### config.mk
export PLATFORM = asap7
export DESIGN_NAME = conv_mac_unit
export DESIGN_NICKNAME = d
export VERILOG_FILES = /design/src/rtl/conv_mac_unit.sv
export SDC_FILE = /design/constraint.sdc
export NUM_CORES = 2
export LEC_CHECK = 0
export ABC_CLOCK_PERIOD_IN_PS = 715
export BUFFER_PORTS_ARGS = -buffer_cell BUFx4_ASAP7_75t_R
export CORE_UTILIZATION = 30
export CORNER = BC
export DETAILED_ROUTE_END_ITERATION = 10
export GPL_TIMING_DRIVEN = 0
export REMOVE_ABC_BUFFERS = 1
export SLEW_MARGIN = 20
export SYNTH_ARGS = -nofsm -noshare
export SYNTH_HDL_FRONTEND = slang
export SYNTH_SLANG_ARGS = --single-unit
### constraint.sdc
# times in ps, capacitances in fF
create_clock -name clk -period 715 [get_ports clk]
set_input_delay 71.5 -clock clk [delete_from_list [all_inputs] [get_ports clk]]
set_output_delay 71.5 -clock clk [all_outputs]
set_load 5 [all_outputs]
### src/rtl/conv_mac_unit.sv
// rtl/conv_mac_unit.sv - self-sequenced convolution multiply-accumulate engine
//
// Ports:
//   clk        rising-edge clock
//   reset      synchronous, active-high; discards any partial result
//   start      begin a new result (IDLE only); samples bias
//   bias       signed bias, same Q format as the operands
//   in_valid   idata/kernel pair present
//   in_ready   pair accepted this cycle (ACC state only)
//   idata      signed pixel
//   kernel     signed weight
//   busy       high in ACC, FLUSH and OUT
//   out_valid  one-cycle pulse, cdata_out valid
//   cdata_out  rounded, saturated (optionally ReLU'd) result; held until next pulse

module conv_mac_unit #(
    parameter int DATA_W  = 20,
    parameter int FRAC_W  = 16,
    parameter int TAPS    = 9,
    parameter int RELU_EN = 1
) (
    input  logic              clk,
    input  logic              reset,
    input  logic              start,
    input  logic [DATA_W-1:0] bias,
    input  logic              in_valid,
    output logic              in_ready,
    input  logic [DATA_W-1:0] idata,
    input  logic [DATA_W-1:0] kernel,
    output logic              busy,
    output logic              out_valid,
    output logic [DATA_W-1:0] cdata_out
);

    // Wide enough for TAPS worst-case products plus the shifted bias.
    localparam int ACC_W  = 2 * DATA_W + $clog2(TAPS) + 1;
    localparam int PROD_W = 2 * DATA_W;
    localparam int CNT_W  = (TAPS > 1) ? $clog2(TAPS) : 1;

    localparam logic [CNT_W-1:0] LAST_TAP = CNT_W'(TAPS - 1);

    // Saturation bounds expressed in accumulator width for signed compares.
    localparam logic signed [ACC_W-1:0] SAT_MAX =
        $signed({{(ACC_W - DATA_W + 1){1'b0}}, {(DATA_W - 1){1'b1}}});
    localparam logic signed [ACC_W-1:0] SAT_MIN = ~SAT_MAX;

    typedef enum logic [1:0] {
        S_IDLE  = 2'd0,
        S_ACC   = 2'd1,
        S_FLUSH = 2'd2,
        S_OUT   = 2'd3
    } state_t;

    state_t state;
    state_t state_nxt;

    logic                     start_go;
    logic                     out_load;
    logic                     handshake;
    logic                     last_tap;

    logic signed [PROD_W-1:0] prod_full;
    logic signed [PROD_W-1:0] prod_q;
    logic                     prod_v;
    logic [CNT_W-1:0]         tap_cnt;
    logic signed [ACC_W-1:0]  acc;
    logic signed [DATA_W-1:0] bias_q;

    logic signed [ACC_W-1:0]  prod_ext;
    logic signed [ACC_W-1:0]  bias_ext;
    logic signed [ACC_W-1:0]  sum;
    logic signed [ACC_W-1:0]  shifted;
    logic signed [ACC_W-1:0]  rounded;
    logic                     round_bit;
    logic [DATA_W-1:0]        sat_val;
    logic [DATA_W-1:0]        result;

    assign handshake = in_valid && in_ready;
    assign last_tap  = handshake && (tap_cnt == LAST_TAP);

    // ------------------------------------------------------------------
    // State register
    // ------------------------------------------------------------------
    always_ff @(posedge clk) begin
        if (reset) begin
            state <= S_IDLE;
        end else begin
            state <= state_nxt;
        end
    end

    // ------------------------------------------------------------------
    // Next-state logic
    // ------------------------------------------------------------------
    always_comb begin
        state_nxt = state;
        case (state)
            S_IDLE:  if (start) state_nxt = S_ACC;
            S_ACC:   if (last_tap) state_nxt = S_FLUSH;
            S_FLUSH: state_nxt = S_OUT;
            S_OUT:   state_nxt = S_IDLE;
            default: state_nxt = S_IDLE;
        endcase
    end

    // ------------------------------------------------------------------
    // State decode outputs; in_ready has no path from in_valid.
    // ------------------------------------------------------------------
    always_comb begin
        in_ready = 1'b0;
        busy     = 1'b0;
        start_go = 1'b0;
        out_load = 1'b0;
        case (state)
            S_IDLE:  start_go = start;
            S_ACC: begin
                in_ready = 1'b1;
                busy     = 1'b1;
            end
            S_FLUSH: busy = 1'b1;
            S_OUT: begin
                busy     = 1'b1;
                out_load = 1'b1;
            end
            default: begin
                in_ready = 1'b0;
                busy     = 1'b0;
            end
        endcase
    end

    // ------------------------------------------------------------------
    // Multiply / accumulate datapath
    // ------------------------------------------------------------------
    assign prod_full = $signed(idata) * $signed(kernel);
    assign prod_ext  = {{(ACC_W - PROD_W){prod_q[PROD_W-1]}}, prod_q};

    // ------------------------------------------------------------------
    // Bias, round half-up, saturate, optional ReLU
    // ------------------------------------------------------------------
    assign bias_ext = {{(ACC_W - DATA_W){bias_q[DATA_W-1]}}, bias_q};
    assign sum      = acc + (bias_ext <<< FRAC_W);
    assign shifted  = sum >>> FRAC_W;

    generate
        if (FRAC_W > 0) begin : g_round
            assign round_bit = sum[FRAC_W-1];
        end else begin : g_no_round
            assign round_bit = 1'b0;
        end
    endgenerate

    assign rounded = shifted + $signed({{(ACC_W - 1){1'b0}}, round_bit});

    always_comb begin
        sat_val = rounded[DATA_W-1:0];
        if (rounded > SAT_MAX) begin
            sat_val = SAT_MAX[DATA_W-1:0];
        end else if (rounded < SAT_MIN) begin
            sat_val = SAT_MIN[DATA_W-1:0];
        end
    end

    always_comb begin
        result = sat_val;
        if ((RELU_EN != 0) && sat_val[DATA_W-1]) begin
            result = '0;
        end
    end

    // ------------------------------------------------------------------
    // Datapath registers
    // ------------------------------------------------------------------
    always_ff @(posedge clk) begin
        if (reset) begin
            acc       <= '0;
            prod_q    <= '0;
            prod_v    <= 1'b0;
            tap_cnt   <= '0;
            bias_q    <= '0;
            out_valid <= 1'b0;
            cdata_out <= '0;
        end else begin
            out_valid <= 1'b0;
            if (start_go) begin
                acc     <= '0;
                bias_q  <= $signed(bias);
                tap_cnt <= '0;
                prod_v  <= 1'b0;
            end else begin
                // A product registered on one cycle is folded in on the next,
                // so the final tap lands during FLUSH.
                prod_v <= handshake;
                if (handshake) begin
                    prod_q  <= prod_full;
                    tap_cnt <= tap_cnt + 1'b1;
                end
                if (prod_v) begin
                    acc <= acc + prod_ext;
                end
            end
            if (out_load) begin
                cdata_out <= result;
                out_valid <= 1'b1;
            end
        end
    end

endmodule
# == Word level (Yosys, flattened, before mapping) ==
# Cells that the tools add are included.
# word_totals
in_bits,64
reg_bits,133
out_inout_bits,23
word_cells,40
# op_classes
n_addsub,4
magnitude_cmp,2
multipliers,1
bitwise,1
n_reduce_logical,7
eq_ne,6
mux,11
# ops
operator,count
$add A45 B36 Y45,1
$add A45 B40 Y45,1
$mul A20 B20 Y40,1
$mux W20,2
$add A29 B2 Y30,1
$gt A30 B20 Y1 const B,1
$lt A30 B20 Y1 const B,1
$mux W19,1
$pmux W2 S4,1
$mux W1,5
$add A4 B1 Y4 const B,1
$eq A2 B2 Y1 const B,2
$eq A4 B4 Y1 const B,1
$mux W2,2
$ne A2 B2 Y1 const B,2
$reduce_and A2 Y1,2
$reduce_or A3 Y1,1
$eq A2 B1 Y1 const B,1
$logic_and A1 B1 Y1,2
$logic_not A2 Y1,1
$reduce_or A2 Y1,1
$not A1 Y1,1

# == Logic depth before layout (Yosys ltp) ==
# logic_depth
word_depth,6
ltp_mapped,30
ltp_nobuf,30

# == Least setup slack after synthesis ==
# Ideal clock, no wire load.
# synth_timing
kind,in2reg
start,input port kernel[11]
end,register prod_q[36]
path_slack_ps,-22.9
required_ps,700.2
n_path_buf,3
setup_time_ps,14.8
arrival_ps,723.2
cell_stages,30
cell_sequence,BUFx2 -> BUFx2 -> BUFx2 -> AND2x2 -> FAx1 -> INVx1 -> FAx1 -> INVx1 -> FAx1 -> INVx1 -> FAx1 -> INVx1 -> FAx1 -> INVx1 -> FAx1 -> INVx1 -> FAx1 -> XOR2x2 -> NAND2x1 -> OA21x2 -> MAJx2 -> MAJx2 -> OR2x2 -> INVx1 -> AOI211x1 -> OA21x2 -> OR5x1 -> OA211x2 -> XNOR2x2 -> AOI21x1
# synth_via
elab_chain_cells,1
# synth_rtl
element,line_no,text
from (decl),29,"input logic [DATA_W-1:0] kernel,"
$mul A20 B20 Y40,135,assign prod_full = $signed(idata) * $signed(kernel);
to (signal assigned),195,prod_q <= prod_full;
to (decl),63,logic signed [PROD_W-1:0] prod_q;
# No other way between the ends.
# A chain may end at the register's enable or synchronous reset.

# == Worst setup path after layout ==
# layout_timing
start,input port kernel[3]
end,register prod_q[36]
# The elaborated chain is that of the path after synthesis.

==> qor.yml <==
status: "completed"
synthDominantCellAreaShare_pct: 23.4
htree_levels: 4
critPathArrivalTime_ps: 742
grt_overflow: 0
first_pass_iters: 4
hold_ws_ps: 30.7
post_drt_via_cell_ratio: 6.56
finalHoldViolations: 0
holdBufCountCts: 0
r2r_cells: 30
die_h_um: 36.4
clock-skew-final_ps: 7.61
syn_area_um2: 355
antenna_left: 0
die_x_um: 36.4
yosysTopAreaCell: "FAx1"
hold_path.class: "in -> reg"
dr_total_vias: 22668
cp-start-kind: "input port"
tritoncts: "done"
wl_um: 6420
final_nets: 3597
syn2layout_area_growth_pct: 4.60
synth-seq-cells: 132
regArea_um2: 38.5
synth_seq_area_share_pct: 10.8
die_area_um2: 1320
yosys-top-cells-area: "FAx1 (23%), DFFHQNx1 (11%), AND2x2 (9.9%)"
yosysUniqueCellTypes: 44
grt_pass1_wl_um: 10700
start_util_pct: 30.1
finalSetupViolations: 0
insertion_delay_ps: 62
multiInputGateArea_um2: 269
fmax_mhz: 1440
grt_max_degree: 50
grt_usage_pct: 6.08
slowest_stage: "FAx1"
cts.sinks: 132
cts-root-buf: "BUFx8"
slew_headroom_pct: 47.1
max-clock-path-buffers: 2
grt_pass1_vias: 21889
rsz0062_at_grt: "false"
end_kind: "register"
drt-wirelength-per-cell_um: 1.86
first_iter_violations: 636
antenna_cells: 0
cts-buffers-inserted: 17
period_needed_ps: 696
crit_top_cell: "INVx1"
rows: 127
syn_inst: 3170
critPathMaxStageDelay_ps: 59
dp.final_hpwl_um: 5320
period_share_pct: 97.3
syn_avg_cell_area_um2: 0.112
maxCapViolCount: 0
cp_data_required_time_ps: 761
drive_gt1_share_pct: 39.3
path_max_fanout: 24
pin_count: 87
drc: 0
hold_depth: 2
gp_congestion: 0.561
tightestPinTransition_ps: 169
slew_violations: 0
fill_cells: 5531
post-route-util_pct: 31.5
worstSetupPathType: "in -> reg"
yosys_warnings: 1
coreArea_um2: 1180
portBuffers: 85
clk_pin_slew_ps: 11
-- repair_timing --
| action | 4_1_cts | 5_1_grt |
|---|---|---|
| setup endpoints to repair | 7 | 5 |
| setup buffers | 4 | 7 |
| pin swaps | 2 | 6 |
| gates resized for setup | 2 | 6 |
-- synthesized netlist by cell type --
cell type,number
BUFx6f,2
AND5x1,6
AOI211x1,6
BUFx3,3
OA21x2,105
NAND3x1,3
OR5x1,15
AO31x2,4
BUFx12f,3
AO221x1,7
FAx1,407
MAJx2,93
OAI21x1,46
NOR3x1,20
AO21x1,56
AO32x1,5
TIELOx1,1
OR3x4,2
XOR2x1,1
AND2x2,403
AO22x1,3
AO211x2,2
AOI21x1,21
AO33x2,1
BUFx4f,2
DFFHQNx1,132
XNOR2x2,172
NAND2x1,173
OR3x1,64
AOI22x1,2
BUFx2,159
OA221x2,1
OR4x1,6
OR2x4,3
AND4x1,19
OA22x2,3
OAI22x1,4
OA31x2,7
AND3x1,79
INVx1,777
XOR2x2,135
OA211x2,76
NOR2x1,59
OR2x2,82
-- final cells by class --
type	count	share of cell area [%]
inverter	777	9.19
multi-input combinational	2091	72.5
sequential	132	10.4
tap	318	2.50
timing repair buffer	106	3.31
clock inverter	11	0.397
clock buffer	21	1.67
tie	1	0.0118
-- state kept, by name, indices dropped and copies added, names as in the netlist --
signal / flops
prod_v: 1
prod_q: 40
tap_cnt: 4
cdata_out: 19
acc: 45
out_valid: 1
bias_q: 20
state: 2
-- layout by cell type, fill, tap and decap left out, types with 21 or more instances in the layout --
cell        n
AND2x2    403
AND3x1     79
AO21x1     56
AOI21x1    21
BUFx4      85
DFFHQNx1  131
FAx1      407
INVx1     772
MAJx2      93
NAND2x1   172
NOR2x1     58
OA211x2    76
OA21x2    105
OAI21x1    46
OR2x2      82
OR3x1      64
XNOR2x2   172
XOR2x2    135
-- routing by layer --
metal  GRT usage, %  up-vias  routed length [um]
M5             1.09        0                 147
M1                -     8541                   -
M6                0        0                   0
M7                0        -                   0
M4            0.557       75                 343
M3             12.9      821                3310
M2             14.8    13231                2620
-- cell families (layout without fill, tap and decap cells) --
logic type / after synthesis / after routing / share of synthesized area (%)
AOI/OAI and AO/OA: 349 / 349 / 11.3
xor gates and xnor gates: 308 / 308 / 13.9
adders and majority gates: 500 / 500 / 26.8
buffers and inverters: 946 / 915 / 13.3
DFF: 132 / 132 / 10.8
other: 1 / 1 / 0.0123
and+or+nand+nor: 934 / 934 / 23.8
-- critical path: cells and delay by family --
kind / cells / cell delay [ps]
compound gates: 4 / 80
fa+ha+maj: 6 / 220
simple gates: 4 / 87
xor+xnor: 4 / 121
buf+inv: 9 / 143
-- path summary, 6_finish.rpt --
check | startpoint | end | slack (ps)
min | reset | state[0] | 31
min reg2reg | prod_q[7] | prod_q[7] | 46
max reg2reg | prod_q[0] | acc[42] | 91
max | kernel[3] | prod_q[36] | 19
-- metrics by stage --
| step | instances | TNS (ps) | area [um2] | setup slack (ps) |
|---|---|---|---|---|
| after global routing | 3457 | 0 | 371 | 0.0394 |
| after CTS | 3446 | 0 | 370 | 1.16 |
| after floorplan | 3001 | -37.1 | 342 | -21.8 |
| after detailed placement | 3410 | -1039 | 361 | -119 |
| final | 3457 | 0 | 371 | 19.2 |
| after global placement | 3404 | -968 | 360 | -114 |
Power is not shown: default switching activity piles up to over one toggle a cycle in this logic, so the estimate is an artifact.
